[src/rtl/dmem_arb_pkg.sv]
// Shared types and constants for the two-requester data-memory arbiter.
// Latency: n/a (declarations only).
// Backpressure: n/a (declarations only).
package dmem_arb_pkg;

    typedef enum logic [1:0] {
        IDLE  = 2'd0,
        ISSUE = 2'd1,
        RESP  = 2'd2
    } state_t;

    localparam int DEF_ADDR_W  = 64;
    localparam int DEF_WDATA_W = 128;
    localparam int DEF_RDATA_W = 64;

    // Accesses must be 8-byte aligned; any set bit under this mask is a reject.
    localparam logic [2:0] ALIGN_MASK = 3'b111;

    function automatic logic is_misaligned(input logic [2:0] addr_lsb);
        return (addr_lsb & ALIGN_MASK) != 3'b000;
    endfunction

endpackage

[src/rtl/dmem_arbiter_if.sv]
// Request/response handshakes of both requesters plus the datamem port.
// Latency: n/a (wires only).
// Backpressure: valid/ready on requests and responses; memory port has none.
interface dmem_arbiter_if
    import dmem_arb_pkg::*;
#(
    parameter int ADDR_W  = DEF_ADDR_W,
    parameter int WDATA_W = DEF_WDATA_W,
    parameter int RDATA_W = DEF_RDATA_W
) ();
    logic               r0_req_valid;
    logic               r0_req_ready;
    logic               r0_req_we;
    logic [ADDR_W-1:0]  r0_req_addr;
    logic [WDATA_W-1:0] r0_req_wdata;
    logic               r0_rsp_valid;
    logic               r0_rsp_ready;
    logic [RDATA_W-1:0] r0_rsp_rdata;
    logic               r0_rsp_err;

    logic               r1_req_valid;
    logic               r1_req_ready;
    logic               r1_req_we;
    logic [ADDR_W-1:0]  r1_req_addr;
    logic [WDATA_W-1:0] r1_req_wdata;
    logic               r1_rsp_valid;
    logic               r1_rsp_ready;
    logic [RDATA_W-1:0] r1_rsp_rdata;
    logic               r1_rsp_err;

    logic               mem_en;
    logic               mem_write_en;
    logic               mem_read_en;
    logic [ADDR_W-1:0]  mem_address;
    logic [WDATA_W-1:0] mem_write_data;
    logic [RDATA_W-1:0] mem_read_data;

    // Arbiter side.
    modport slave (
        input  r0_req_valid, r0_req_we, r0_req_addr, r0_req_wdata, r0_rsp_ready,
        output r0_req_ready, r0_rsp_valid, r0_rsp_rdata, r0_rsp_err,
        input  r1_req_valid, r1_req_we, r1_req_addr, r1_req_wdata, r1_rsp_ready,
        output r1_req_ready, r1_rsp_valid, r1_rsp_rdata, r1_rsp_err,
        output mem_en, mem_write_en, mem_read_en, mem_address, mem_write_data,
        input  mem_read_data
    );

    // Requester / memory-model side.
    modport master (
        output r0_req_valid, r0_req_we, r0_req_addr, r0_req_wdata, r0_rsp_ready,
        input  r0_req_ready, r0_rsp_valid, r0_rsp_rdata, r0_rsp_err,
        output r1_req_valid, r1_req_we, r1_req_addr, r1_req_wdata, r1_rsp_ready,
        input  r1_req_ready, r1_rsp_valid, r1_rsp_rdata, r1_rsp_err,
        input  mem_en, mem_write_en, mem_read_en, mem_address, mem_write_data,
        output mem_read_data
    );

endinterface

[src/rtl/dmem_rr_pick.sv]
// Two-way round-robin select: valids plus priority pointer to a one-hot grant.
// Latency: combinational.
// Backpressure: none; grant is zero when nobody is valid.
module dmem_rr_pick (
    input  logic [1:0] i_valid,
    input  logic       i_rr_ptr,
    output logic [1:0] o_grant
);

    // A lone valid always wins; on a tie the pointer names the winner.
    always_comb begin
        o_grant = 2'b00;
        case (i_valid)
            2'b01:   o_grant = 2'b01;
            2'b10:   o_grant = 2'b10;
            2'b11:   o_grant = i_rr_ptr ? 2'b10 : 2'b01;
            default: o_grant = 2'b00;
        endcase
    end

endmodule

[src/rtl/dmem_arbiter.sv]
// Arbitrates two requesters onto one single-cycle datamem, one request in flight.
// Latency: accept T, memory access T+1, response from T+2 (misaligned: T+1).
// Backpressure: req ready only in IDLE; response held until the owner's rsp_ready.
module dmem_arbiter
    import dmem_arb_pkg::*;
#(
    parameter int ADDR_W  = DEF_ADDR_W,
    parameter int WDATA_W = DEF_WDATA_W,
    parameter int RDATA_W = DEF_RDATA_W
) (
    input  logic          clk,
    input  logic          rst_n,
    dmem_arbiter_if.slave bus
);

    state_t             r_state;
    state_t             w_next_state;
    logic               r_rr_ptr;
    logic               r_owner;
    logic               r_we;
    logic               r_err;
    logic [ADDR_W-1:0]  r_addr;
    logic [WDATA_W-1:0] r_wdata;
    logic [RDATA_W-1:0] r_rdata;

    logic [1:0]         w_valid;
    logic [1:0]         w_grant;
    logic [1:0]         w_ready;
    logic [1:0]         w_rsp_valid;
    logic               w_accept;
    logic               w_rsp_done;
    logic               w_req_we;
    logic [ADDR_W-1:0]  w_req_addr;
    logic [WDATA_W-1:0] w_req_wdata;
    logic               w_misaligned;
    logic               w_mem_en;
    logic               w_own_rsp_ready;

    assign w_valid = {bus.r1_req_valid, bus.r0_req_valid};

    dmem_rr_pick u_pick (
        .i_valid  (w_valid),
        .i_rr_ptr (r_rr_ptr),
        .o_grant  (w_grant)
    );

    // Payload of whichever requester holds the grant.
    assign w_req_we     = w_grant[1] ? bus.r1_req_we    : bus.r0_req_we;
    assign w_req_addr   = w_grant[1] ? bus.r1_req_addr  : bus.r0_req_addr;
    assign w_req_wdata  = w_grant[1] ? bus.r1_req_wdata : bus.r0_req_wdata;
    assign w_misaligned = is_misaligned(w_req_addr[2:0]);
    assign w_own_rsp_ready = r_owner ? bus.r1_rsp_ready : bus.r0_rsp_ready;

    // State register; reset aborts any in-flight transaction.
    always_ff @(posedge clk or negedge rst_n) begin
        if (!rst_n) begin
            r_state <= IDLE;
        end else begin
            r_state <= w_next_state;
        end
    end

    // Next state and handshake/strobe decode.
    always_comb begin
        w_next_state = r_state;
        w_ready      = 2'b00;
        w_rsp_valid  = 2'b00;
        w_accept     = 1'b0;
        w_rsp_done   = 1'b0;
        w_mem_en     = 1'b0;
        case (r_state)
            IDLE: begin
                // rst_n gating keeps ready low while reset is asserted.
                w_ready  = w_grant & {2{rst_n}};
                w_accept = |(w_ready & w_valid);
                if (w_accept) begin
                    w_next_state = w_misaligned ? RESP : ISSUE;
                end
            end
            ISSUE: begin
                w_mem_en     = 1'b1;
                w_next_state = RESP;
            end
            RESP: begin
                w_rsp_valid = r_owner ? 2'b10 : 2'b01;
                if (w_own_rsp_ready) begin
                    w_rsp_done   = 1'b1;
                    w_next_state = IDLE;
                end
            end
            default: w_next_state = IDLE;
        endcase
    end

    // Request latch, read-data capture and round-robin pointer update.
    always_ff @(posedge clk or negedge rst_n) begin
        if (!rst_n) begin
            r_rr_ptr <= 1'b0;
            r_owner  <= 1'b0;
            r_we     <= 1'b0;
            r_err    <= 1'b0;
            r_addr   <= '0;
            r_wdata  <= '0;
            r_rdata  <= '0;
        end else begin
            if (w_accept) begin
                r_owner <= w_grant[1];
                r_we    <= w_req_we;
                r_addr  <= w_req_addr;
                r_wdata <= w_req_wdata;
                r_err   <= w_misaligned;
                r_rdata <= '0;
            end
            if (r_state == ISSUE) begin
                r_rdata <= r_we ? '0 : bus.mem_read_data;
            end
            if (w_rsp_done) begin
                r_rr_ptr <= ~r_owner;
            end
        end
    end

    assign bus.r0_req_ready   = w_ready[0];
    assign bus.r1_req_ready   = w_ready[1];
    assign bus.r0_rsp_valid   = w_rsp_valid[0];
    assign bus.r1_rsp_valid   = w_rsp_valid[1];
    assign bus.r0_rsp_rdata   = w_rsp_valid[0] ? r_rdata : '0;
    assign bus.r1_rsp_rdata   = w_rsp_valid[1] ? r_rdata : '0;
    assign bus.r0_rsp_err     = w_rsp_valid[0] & r_err;
    assign bus.r1_rsp_err     = w_rsp_valid[1] & r_err;

    assign bus.mem_en         = w_mem_en;
    assign bus.mem_write_en   = w_mem_en & r_we;
    assign bus.mem_read_en    = w_mem_en & ~r_we;
    assign bus.mem_address    = w_mem_en ? r_addr  : '0;
    assign bus.mem_write_data = w_mem_en ? r_wdata : '0;

endmodule
[src/flat_wrapper.sv]
// flat-port wrapper written by rule: the top's interface ports become plain ports
module dmem_arbiter_flat import dmem_arb_pkg::*;
#(
    parameter int ADDR_W  = DEF_ADDR_W,
    parameter int WDATA_W = DEF_WDATA_W,
    parameter int RDATA_W = DEF_RDATA_W
)
  (clk, rst_n, bus_r0_req_valid, bus_r0_req_we, bus_r0_req_addr, bus_r0_req_wdata, bus_r0_rsp_ready, bus_r0_req_ready, bus_r0_rsp_valid, bus_r0_rsp_rdata, bus_r0_rsp_err, bus_r1_req_valid, bus_r1_req_we, bus_r1_req_addr, bus_r1_req_wdata, bus_r1_rsp_ready, bus_r1_req_ready, bus_r1_rsp_valid, bus_r1_rsp_rdata, bus_r1_rsp_err, bus_mem_en, bus_mem_write_en, bus_mem_read_en, bus_mem_address, bus_mem_write_data, bus_mem_read_data);
  dmem_arbiter_if #(.ADDR_W(ADDR_W), .WDATA_W(WDATA_W), .RDATA_W(RDATA_W)) bus_i ();
  input  logic clk;
  input  logic rst_n;
  input wire logic [$bits(bus_i.r0_req_valid)-1:0] bus_r0_req_valid;
  input wire logic [$bits(bus_i.r0_req_we)-1:0] bus_r0_req_we;
  input wire logic [$bits(bus_i.r0_req_addr)-1:0] bus_r0_req_addr;
  input wire logic [$bits(bus_i.r0_req_wdata)-1:0] bus_r0_req_wdata;
  input wire logic [$bits(bus_i.r0_rsp_ready)-1:0] bus_r0_rsp_ready;
  output wire logic [$bits(bus_i.r0_req_ready)-1:0] bus_r0_req_ready;
  output wire logic [$bits(bus_i.r0_rsp_valid)-1:0] bus_r0_rsp_valid;
  output wire logic [$bits(bus_i.r0_rsp_rdata)-1:0] bus_r0_rsp_rdata;
  output wire logic [$bits(bus_i.r0_rsp_err)-1:0] bus_r0_rsp_err;
  input wire logic [$bits(bus_i.r1_req_valid)-1:0] bus_r1_req_valid;
  input wire logic [$bits(bus_i.r1_req_we)-1:0] bus_r1_req_we;
  input wire logic [$bits(bus_i.r1_req_addr)-1:0] bus_r1_req_addr;
  input wire logic [$bits(bus_i.r1_req_wdata)-1:0] bus_r1_req_wdata;
  input wire logic [$bits(bus_i.r1_rsp_ready)-1:0] bus_r1_rsp_ready;
  output wire logic [$bits(bus_i.r1_req_ready)-1:0] bus_r1_req_ready;
  output wire logic [$bits(bus_i.r1_rsp_valid)-1:0] bus_r1_rsp_valid;
  output wire logic [$bits(bus_i.r1_rsp_rdata)-1:0] bus_r1_rsp_rdata;
  output wire logic [$bits(bus_i.r1_rsp_err)-1:0] bus_r1_rsp_err;
  output wire logic [$bits(bus_i.mem_en)-1:0] bus_mem_en;
  output wire logic [$bits(bus_i.mem_write_en)-1:0] bus_mem_write_en;
  output wire logic [$bits(bus_i.mem_read_en)-1:0] bus_mem_read_en;
  output wire logic [$bits(bus_i.mem_address)-1:0] bus_mem_address;
  output wire logic [$bits(bus_i.mem_write_data)-1:0] bus_mem_write_data;
  input wire logic [$bits(bus_i.mem_read_data)-1:0] bus_mem_read_data;
  assign bus_i.r0_req_valid = bus_r0_req_valid;
  assign bus_i.r0_req_we = bus_r0_req_we;
  assign bus_i.r0_req_addr = bus_r0_req_addr;
  assign bus_i.r0_req_wdata = bus_r0_req_wdata;
  assign bus_i.r0_rsp_ready = bus_r0_rsp_ready;
  assign bus_r0_req_ready = bus_i.r0_req_ready;
  assign bus_r0_rsp_valid = bus_i.r0_rsp_valid;
  assign bus_r0_rsp_rdata = bus_i.r0_rsp_rdata;
  assign bus_r0_rsp_err = bus_i.r0_rsp_err;
  assign bus_i.r1_req_valid = bus_r1_req_valid;
  assign bus_i.r1_req_we = bus_r1_req_we;
  assign bus_i.r1_req_addr = bus_r1_req_addr;
  assign bus_i.r1_req_wdata = bus_r1_req_wdata;
  assign bus_i.r1_rsp_ready = bus_r1_rsp_ready;
  assign bus_r1_req_ready = bus_i.r1_req_ready;
  assign bus_r1_rsp_valid = bus_i.r1_rsp_valid;
  assign bus_r1_rsp_rdata = bus_i.r1_rsp_rdata;
  assign bus_r1_rsp_err = bus_i.r1_rsp_err;
  assign bus_mem_en = bus_i.mem_en;
  assign bus_mem_write_en = bus_i.mem_write_en;
  assign bus_mem_read_en = bus_i.mem_read_en;
  assign bus_mem_address = bus_i.mem_address;
  assign bus_mem_write_data = bus_i.mem_write_data;
  assign bus_i.mem_read_data = bus_mem_read_data;
  dmem_arbiter #(.ADDR_W(ADDR_W), .WDATA_W(WDATA_W), .RDATA_W(RDATA_W)) u_core (.clk(clk), .rst_n(rst_n), .bus(bus_i));
endmodule
[config.mk]
export PLATFORM = asap7
export DESIGN_NAME = dmem_arbiter_flat
export DESIGN_NICKNAME = d
export VERILOG_FILES = /design/src/rtl/dmem_arb_pkg.sv /design/src/rtl/dmem_arbiter_if.sv /design/src/rtl/dmem_rr_pick.sv /design/src/rtl/dmem_arbiter.sv /design/src/flat_wrapper.sv
export SDC_FILE = /design/constraint.sdc
export NUM_CORES = 1
export LEC_CHECK = 0
export BUFFER_PORTS_ARGS = -buffer_cell BUFx3_ASAP7_75t_R
export CAP_MARGIN = 20
export CORE_AREA = 1.5 1.5 25.3 25.5
export CORNER = BC
export DETAILED_ROUTE_END_ITERATION = 8
export DIE_AREA = 0 0 26.8 27
export PLACE_DENSITY_LB_ADDON = 0.05
export SYNTH_ARGS = -nofsm -noshare
export SYNTH_HDL_FRONTEND = slang
export SYNTH_SLANG_ARGS = --single-unit
[constraint.sdc]
# times in ps, capacitances in fF
create_clock -name clk -period 180 [get_ports clk]
set_clock_uncertainty 10 [all_clocks]
set_input_delay 36 -clock clk [delete_from_list [all_inputs] [get_ports clk]]
set_output_delay 36 -clock clk [all_outputs]
set_load 1 [all_outputs]
==> results of run 1 <==
[cell type report]
class                      count  area [sq um]  share of cell area
inverter                      73          3.24             0.00859
tap                          176          5.13              0.0136
tie                          262          11.5              0.0304
clock inverter                 3         0.481             0.00128
clock buffer                  25          6.07              0.0161
sequential                   262          99.3               0.264
timing repair buffer        1635           139               0.370
multi-input combinational   1186           112               0.297
[power by group]
| group | total [uW] | switching, uW | internal, uW |
|---|---|---|---|
| clock network | 1720 | 783 | 934 |
| logic | 4750 | 2120 | 2620 |
| registers | 4170 | 845 | 3320 |
| total | 10600 | 3750 | 6880 |
[synthesized netlist by cell type]
| master | instances | area [sq um] |
|---|---|---|
| BUFx2 | 117 | 8.53 |
| BUFx6f | 1 | 0.146 |
| BUFx4f | 1 | 0.117 |
| BUFx3 | 45 | 3.94 |
| INVx1 | 72 | 3.15 |
| OA211x2 | 1 | 0.117 |
| OR3x1 | 4 | 0.350 |
| OR2x2 | 1 | 0.0875 |
| AO21x1 | 196 | 17.1 |
| INVx2 | 1 | 0.0583 |
| TIEHIx1 | 1 | 0.0437 |
| DFFASRHQNx1 | 262 | 99.3 |
| AO221x1 | 1 | 0.146 |
| NAND2x1 | 196 | 17.1 |
| AND2x2 | 1 | 0.0875 |
| OA21x2 | 195 | 19.9 |
| NOR2x1 | 324 | 28.3 |
| AND3x1 | 196 | 17.1 |
| AND3x4 | 1 | 0.204 |
| OAI22x1 | 1 | 0.146 |
| OAI21x1 | 3 | 0.350 |
| AOI21x1 | 2 | 0.233 |
| AO32x1 | 64 | 7.46 |
[through the flow]
stage | instances | instance area, sq um | hold WS [ps]
CTS | 3476 | 365 | -4.74
floorplan | 1947 | 242 | 9.10
detailed placement | 2863 | 314 | 39.3
global placement | 2863 | 314 | 39.1
finish | 3622 | 377 | -2.71
global route | 3622 | 377 | 0.0333
[cells by family after synthesis]
| kind of cell | share of synthesized area |
|---|---|
| flops | 0.443 |
| compound gates | 0.203 |
| simple gates | 0.283 |
| buf+inv | 0.0711 |
| other cells | 0.000195 |
[worst max-delay path: cells and delay by family (launching register included)]
| family | cells | cell delay [ps] |
|---|---|---|
| DFF | 1 | 45 |
| buffers and inverters | 3 | 61 |
| and+or+nand+nor | 2 | 48 |
[cells in the final DEF (no fill, tap or decap), types with 67 or more instances in the layout]
master	n
DFFASRHQNx1	262
AO21x1	195
BUFx2	728
OA21x2	195
BUFx3	826
INVx1	70
BUFx6f	67
AND3x1	196
NAND2x1	194
NOR2x1	278
TIEHIx1	262
[registers in the layout (all words and copies together) (netlist names)]
signal           count
u_core.r_wdata     128
u_core.r_we          1
u_core.r_state       2
u_core.r_rr_ptr      1
u_core.r_rdata      64
u_core.r_err         1
u_core.r_addr       64
u_core.r_owner       1
[path summary, 6_finish.rpt]
kind                                           startpoint                         endpoint  slack (ps)  depth (start not counted)
max in group asynchronous                           rst_n    u_core.r_addr[10]$_DFFE_PN0P_          48                          5
min                                 bus_r0_req_wdata[110]  u_core.r_wdata[110]$_DFFE_PN0P_          -3                          4
max reg2reg                   u_core.r_rr_ptr$_DFFE_PN0P_  u_core.r_wdata[104]$_DFFE_PN0P_         -58                          5
min in group asynchronous                           rst_n   u_core.r_wdata[87]$_DFFE_PN0P_           5                          4
min reg2reg                u_core.r_wdata[36]$_DFFE_PN0P_   u_core.r_wdata[36]$_DFFE_PN0P_          40                          2
max                         u_core.r_state[1]$_DFFE_PN0P_             bus_r1_rsp_rdata[23]         -95                          5
[repair_timing]
item,in CTS,in global routing
hold buffers,580,144
gates cloned,2,0
pin swaps,0,3
setup buffers,3,2
endpoints found under the setup margin,589,590
endpoints found under the hold margin,279,138
gates resized for setup,28,11
[routing by layer]
layer	vias up	GRT usage	routed length, um
M1	8862	-	-
M2	12800	0.296	2990
M3	2139	0.276	4190
M4	522	0.0739	1320
M5	10	0.0556	644
M6	0	0	0
M7	-	0	0
==> flow_summary.toml, run 1 <==
[power_and_ir_drop]
power.total_uw = 10600
p_leak_uw = 0.224
ir_drop_mv = 9.97
powerDensity_mw_per_mm2 = 28200

[sta]
holdWs_ps = -2.71
rsz0062_at_grt = "true"
setup_ws_ps = -94.7
period_share = 1.53
max-slew-margin-rel = 0.401
setup_viol = 590
worstMarginPinSlew_ps = 192
period_minus_slack_ps = 275
final.setup.tns_ps = -38080
finalMaxSlewViolations = 0
fmaxAchievable_ghz = 3.64
finalHoldViolCount = 4

[detailed_routing]
via_count = 24300
wl_mm = 9.14
drtIter0Drc = 555
firstDrtPassIters = 4
wl_per_cell_um = 2.52
ant_nets = 0
vias_per_cell = 6.71
drc = 0

[logic_synthesis]
syn_area_per_cell_sq_um = 0.133
yosysSeqAreaShare = 0.443
ys_warn_count = 1
netlist_area_sq_um = 224
post_synth_num_cell_types = 23
synth_cells = 1686
ys_seq_elements = 262

[cells_and_area]
fin_util = 0.667
area_delta_synth_final_pct = 68.0
layout.nets = 3892
fill_cells = 2797
antenna_cells = 0
final_layout_size_suffix_gt1_frac = 0.556

[clock_tree]
cts_buffer_depth = 3
insertion_delay_ps = 68
clock-sinks = 262
numCtsBuffers = 16
cts_tree = "done"
htreeDepth = 1
cts_root_buf = "BUFx8"
clk_pin_slew_ps = 25

[placement]
pre_cts_ws_ps = -30.4
portBuffers = 784
dp_hpwl_mm = 6.87
gp_congestion = 0.613

[run]
drv_cap = 0

[die]
initial_core_util = 0.397
io_pins = 785
die_area_sq_um = 724
die_width_um = 26.8
coreArea_sq_um = 565
num_rows = 88
die_h_um = 27

[worst_setup_path]
critPathSlowestCell = "DFFASRHQNx1"
worstPathMaxFanout = 13
critPathCaptureType = "output pin"
cp_cell_sequence = "BUFx6f > OR3x2 > BUFx4f > NOR2x1 > BUFx3"
crit_required_ps = 134
worst_setup_path_start_kind = "flip-flop"
max_stage_delay_ps = 45
worst-setup-path-type = "reg -> out"
arrival_ps = 229

[run_status]
outcome = "complete, but fails checks"
violations = "negative hold slack, negative setup slack"

[hold_path]
hold_path.class = "in -> reg"

[grt]
grt-ovfl-total = 0
grt_pass1_vias = 21800
grt_pass1_wl_mm = 13.0
grt_start_max_net_pins = 80
grt_usage = 0.143
(Power assumes the default switching activity.)
==> inputs of run 2 (changes only) <==
RECOVER_POWER = 50   (was default)
==> run 2 against run 1 <==
Against the previous run:
- the flow still finishes with violations (negative hold slack, negative setup slack)
- global-route usage did not move
- final cell count did not move
- combinational power barely moved
- die area did not move
==> flow_summary.toml, run 2 (synthesis results as in run 1) <==
[clock_tree]
cts_tree = "done"
cts_root_buf = "BUFx8"
cts_buffer_depth = 3
numCtsBuffers = 16
clk_pin_slew_ps = 23
clock-sinks = 262
htreeDepth = 1
insertion_delay_ps = 68

[detailed_routing]
wl_mm = 9.13
wl_per_cell_um = 2.52
ant_nets = 0
firstDrtPassIters = 5
drtIter0Drc = 554
drc = 0
vias_per_cell = 6.71
via_count = 24300

[placement]
gp_congestion = 0.613
dp_hpwl_mm = 6.87
dpl_cell_area_sq_um = 314
place_inst = 2863
portBuffers = 784

[run_status]
outcome = "complete, but fails checks"
violations = "negative hold slack, negative setup slack"

[cells_and_area]
final_common_cell = "BUFx3"
final_layout_size_suffix_gt1_frac = 0.556
final_cell_mix = "823 x BUFx3, 732 x BUFx2, 278 x NOR2x1"
final_cells = 3622
antenna_cells = 0
fill_cells = 2796
largest_reg_flops = 128
reg_top3 = "u_core.r_wdata: 128 flops, u_core.r_addr: 64 flops, u_core.r_rdata: 64 flops"
layout.nets = 3892
area_delta_synth_final_pct = 68.0
top_register = "u_core.r_wdata"
fin_area_sq_um = 377

[grt]
grt_usage = 0.143
grt_start_max_net_pins = 80
grt_pass1_wl_mm = 13.0
grt_pass1_vias = 21800
grt-ovfl-total = 0

[hold_path]
hold_path.class = "in -> reg"
holdCritStartpoint = "bus_r0_req_wdata[110]"
whs_path_depth = 4
holdPathEnd = "u_core.r_wdata[110]$_DFFE_PN0P_"

[die]
die_width_um = 26.8
initial_core_util = 0.397
num_rows = 88
die_h_um = 27
die_area_sq_um = 724
coreArea_sq_um = 565
io_pins = 785

[worst_setup_path]
reg2reg_setup_slack_ps = -60
worstPathMaxFanout = 13
critPathCaptureType = "output pin"
worst-setup-path-type = "reg -> out"
crit_required_ps = 134
reg2reg_from = "u_core.r_rr_ptr$_DFFE_PN0P_"
arrival_ps = 229
worst_setup_path_start_kind = "flip-flop"
rr_endpoint = "u_core.r_wdata[104]$_DFFE_PN0P_"
reg2regPathDepth = 5

[sta]
setup_ws_ps = -94.8
finalMaxSlewViolations = 0
setup_viol = 590
period_minus_slack_ps = 275
max-slew-margin-rel = 0.230
rsz0062_at_grt = "true"
fmaxAchievable_ghz = 3.64
holdWs_ps = -2.01
finalHoldViolCount = 2
worstMarginPinSlew_ps = 246
period_share = 1.53

[power_and_ir_drop]
p_leak_uw = 0.224
powerDensity_mw_per_mm2 = 28200
ir_drop_mv = 9.99

[run]
drv_cap = 0
==> run 2: changes by cell type in the layout (fill, tap and decap cells not counted) <==
cell	before	now
BUFx2	728	732
BUFx3	826	823
BUFx4	0	1
BUFx5	1	0
BUFx6f	67	66
==> run 2: worst max path at each step <==
| stage | endpoint | cells after the start | slack, ps | from |
|---|---|---|---|---|
| 6_report | bus_r1_rsp_rdata[10] | 5 | -95 | u_core.r_state[1]$_DFFE_PN0P_ |
| 5_1_grt | bus_r0_rsp_rdata[35] | 6 | -96 | u_core.r_state[1]$_DFFE_PN0P_ |
| 4_1_cts | bus_r1_rsp_rdata[1] | 5 | -87 | u_core.r_state[1]$_DFFE_PN0P_ |
| 3_5_place_dp | bus_r0_rsp_rdata[22] | 5 | -30 | u_core.r_state[0]$_DFFE_PN0P_ |
| 3_3_place_gp | u_core.r_wdata[104]$_DFFE_PN0P_ | 7 | -28 | bus_r1_req_valid |
| 2_1_floorplan | u_core.r_addr[41]$_DFFE_PN0P_ | 6 | -5 | u_core.r_rr_ptr$_DFFE_PN0P_ |
==> run 2: repair_timing <==
action / CTS / global route
hold endpoints to repair: 279 / 138
resized for setup: 28 / 11
pin swaps: 0 / 3
cloned: 2 / 0
setup endpoints to repair: 589 / 590
hold buffers: 580 / 144
setup buffers: 3 / 2
==> run 2: where the power goes <==
part	total (uW)	internal [uW]	switching, uW
clock	1720	934	781
combinational	4740	2620	2120
sequential	4170	3330	846
total	10600	6880	3750
==> run 2: metrics by stage <==
| step | setup WS (ps) | util | power [uW] | setup TNS [ps] |
|---|---|---|---|---|
| floorplan | -4.55 | - | 7580 | -1290 |
| global placement | -28.3 | 0.556 | 8370 | -12304 |
| finish | -94.8 | 0.667 | 10600 | -37774 |
| global route | -96.3 | 0.667 | 10900 | -38907 |
| detailed placement | -30.4 | 0.556 | 8410 | -13081 |
| CTS | -87.1 | 0.647 | 10500 | -32652 |
==> run 2: area by class of cell <==
| type | instances | area [sq um] | area share |
|---|---|---|---|
| inverter | 73 | 3.24 | 0.00860 |
| sequential | 262 | 99.3 | 0.264 |
| multi-input combinational | 1186 | 112 | 0.297 |
| tap | 176 | 5.13 | 0.0136 |
| timing repair buffer | 1635 | 139 | 0.370 |
| clock buffer | 25 | 6.07 | 0.0161 |
| tie | 262 | 11.5 | 0.0304 |
| clock inverter | 3 | 0.481 | 0.00128 |
==> run 2: routing by layer <==
metal,track usage,wire (um),share of wire
M2,0.296,2960,0.32
M3,0.276,4180,0.46
M4,0.0739,1350,0.15
M5,0.0556,648,0.071
M6,0,1,0.00011
M7,0,0,0
==> run 2: worst max-delay path, stage by stage, from the launching register on <==
cell	delay, ps
DFFASRHQNx1	45
BUFx6f	17
OR3x2	36
BUFx4f	29
NOR2x1	12
BUFx3	14
==> inputs of run 3 (changes only) <==
CORE_AREA = default   (was 1.5 1.5 25.3 25.5)
CORE_MARGIN = 1.5   (was default)
CORE_UTILIZATION = 47   (was default)
DIE_AREA = default   (was 0 0 26.8 27)
SYNTH_HIERARCHICAL = 1   (was default)
SYNTH_MINIMUM_KEEP_SIZE = 0   (was default)
==> run 3 against run 2 <==
Against the previous run:
- the flow finishes with violations (max-capacitance violations, max-slew violations, negative setup slack)
- sequential power decreased by 12%
- sequential cell count stayed put
- register-to-register slack got worse by 5 ps
- core utilization rose by 9.0 points
- critical endpoint is now bus_mem_address[31]
- highest routed layer unchanged
==> flow_summary.toml, run 3 <==
[logic_synthesis]
synth.area.top_cells = "DFFASRHQNx1 37%, AO31x2 17%, OA21x2 7.4%"
synth.top_cell.area_share = 0.366
ys_seq_elements = 262
synth.top_cells.by_count = "262 x DFFASRHQNx1, 201 x INVx1, 197 x AND2x2"
ys_warn_count = 34
post_synth_num_cell_types = 24
synth_cells = 1939
syn_area_per_cell_sq_um = 0.140
yosysMostFrequentCell = "DFFASRHQNx1"
async_reset_ff_frac = 1.00
yosysSeqAreaShare = 0.366
synthFlopType = "DFFASRHQNx1"
netlist_area_sq_um = 271
synth_area_leader_cell = "DFFASRHQNx1"

[clock_tree]
cts_buffer_depth = 3
clk_pin_slew_ps = 15
cts_tree = "done"
clock-sinks = 262
insertion_delay_ps = 67
numCtsBuffers = 16
cts_root_buf = "BUFx8"
htreeDepth = 1

[grt]
grt_start_max_net_pins = 104
grt-ovfl-total = 0
grt_pass1_wl_mm = 14.8
busiest_layer = "M2"
grt_util_m2 = 0.336
use_m4 = 0.0729
grt_pass1_vias = 25100
grt_usage = 0.159
gr-usage-m3 = 0.315

[cells_and_area]
top_register = "u_core/r_wdata"
layout.nets = 4186
largest_reg_flops = 128
final_layout_size_suffix_gt1_frac = 0.641
antenna_cells = 0
final_cell_mix = "848 x BUFx3, 766 x BUFx2, 262 x DFFASRHQNx1, 262 x TIEHIx1, 199 x INVx1"
final_cells = 3915
reg_top3 = "u_core/r_wdata: 128 flops, u_core/r_addr: 64 flops, u_core/r_rdata: 64 flops"
final_common_cell = "BUFx3"
area_delta_synth_final_pct = 59.0

[worst_setup_path]
reg2reg_setup_slack_ps = -65
rr_endpoint = "u_core/r_addr[19]$_DFFE_PN0P_"
critPathCaptureType = "output pin"
reg2reg_from = "u_core/r_state[1]$_DFFE_PN0P_"
arrival_ps = 231
worstPathMaxFanout = 20
worst-setup-path-type = "reg -> out"
crit_path_start = "u_core/r_state[0]$_DFFE_PN0P_"
crit_end = "bus_mem_address[31]"
worst_setup_path_start_kind = "flip-flop"
crit_required_ps = 134
reg2regPathDepth = 7

[sta]
setup_ws_ps = -97.2
finalMaxSlewViolations = 174
setup_viol = 654
max-slew-margin-rel = -0.417
fmaxAchievable_ghz = 3.61
period_minus_slack_ps = 277
finalHoldViolCount = 0
worstMarginPinSlew_ps = 453
rsz0062_at_grt = "true"
period_share = 1.54

[die]
initial_core_util = 0.476
die_h_um = 27.0
num_rows = 88
die_area_sq_um = 730
io_pins = 785
die_width_um = 27.0
coreArea_sq_um = 570

[detailed_routing]
ant_nets = 0
vias_per_cell = 7.23
firstDrtPassIters = 4
via_count = 28300
drtIter0Drc = 687
wl_mm = 10.8
wl_per_cell_um = 2.76
drc = 0

[hold_path]
holdCritStartpoint = "bus_r1_req_wdata[82]"
hold_path.class = "in -> reg"

[placement]
portBuffers = 784
gp_congestion = 0.600
dp_hpwl_mm = 7.39
place_inst = 3075
pre_cts_ws_ps = -35.9

[power_and_ir_drop]
ir_drop_mv = 11.8
powerDensity_mw_per_mm2 = 27700
p_leak_uw = 0.253

[run_status]
outcome = "complete, but fails checks"
violations = "max-capacitance violations, max-slew violations, negative setup slack"

[run]
drv_cap = 2
[run 3: area by class of cell]
cell class / instances / area, sq um
Timing Repair Buffer: 1734 / 152
Multi-Input combinational cell: 1251 / 148
Fill cell: 2526 / 138
Sequential cell: 262 / 99.3
Tie cell: 262 / 11.5
Inverter: 203 / 9.01
Clock buffer: 25 / 6.11
Tap cell: 176 / 5.13
Clock inverter: 2 / 0.175
[run 3: logic make-up (layout without fill, tap and decap cells)]
kind of cell	after synthesis	after routing	share of synthesized area
AND/OR/NAND/NOR	533	533	0.173
flip-flops	262	262	0.366
AO/OA/AOI/OAI	718	718	0.362
other	1	262	0.000161
buffers and inverters	425	1964	0.0992
[run 3: timing repair]
item | in CTS | in global routing
gates cloned | 4 | 26
pin swaps | 13 | 29
hold buffers | 623 | 137
setup buffers | 7 | 19
endpoints found under the hold margin | 260 | 136
gates resized for setup | 62 | 116
setup endpoints to repair | 590 | 591
[run 3: worst max-delay path, cell delays in order, from the launching register on]
cell and delay (ps):
DFFASRHQNx1 53, INVx5 11, BUFx6f 15, BUFx12f 15, BUFx24 20, AND3x1 24, BUFx3 14
[run 3: where the power goes]
part	total (uW)	internal, uW	switching [uW]
clock	1750	936	810
combinational	6520	3460	3070
sequential	3690	3350	342
total	12000	7740	4220
[run 3: stage by stage]
step	total power, uW	instance area [sq um]	utilization	hold slack (ps)	setup TNS [ps]
after floorplan	8380	285	-	9.10	-10152
after global placement	9250	355	0.623	41.4	-12616
after detailed placement	9330	355	0.623	41.5	-13063
after CTS	11500	411	0.721	-4.36	-40227
after global routing	12200	431	0.757	-0.0535	-46147
final	12000	431	0.757	1.36	-43388
[run 3: how the worst min path moves through the flow]
stage | slack [ps] | cells after the start | endpoint
2_1_floorplan | 9 | 0 | u_core/r_addr[0]$_DFFE_PN0P_
3_3_place_gp | 41 | 2 | u_core/r_rr_ptr$_DFFE_PN0P_
3_5_place_dp | 42 | 2 | u_core/r_rr_ptr$_DFFE_PN0P_
4_1_cts | -4 | 4 | u_core/r_addr[14]$_DFFE_PN0P_
5_1_grt | -0.05 | 4 | u_core/r_addr[3]$_DFFE_PN0P_
6_report | 1 | 4 | u_core/r_wdata[82]$_DFFE_PN0P_
[run 3: routing by layer]
metal	part of all wire	wire, um	up-vias
M3	0.48	5170	2766
M2	0.32	3410	15000
M7	0	0	-
M1	-	-	9967
M4	0.15	1610	524
M6	0.000092	1	0
M5	0.057	621	4
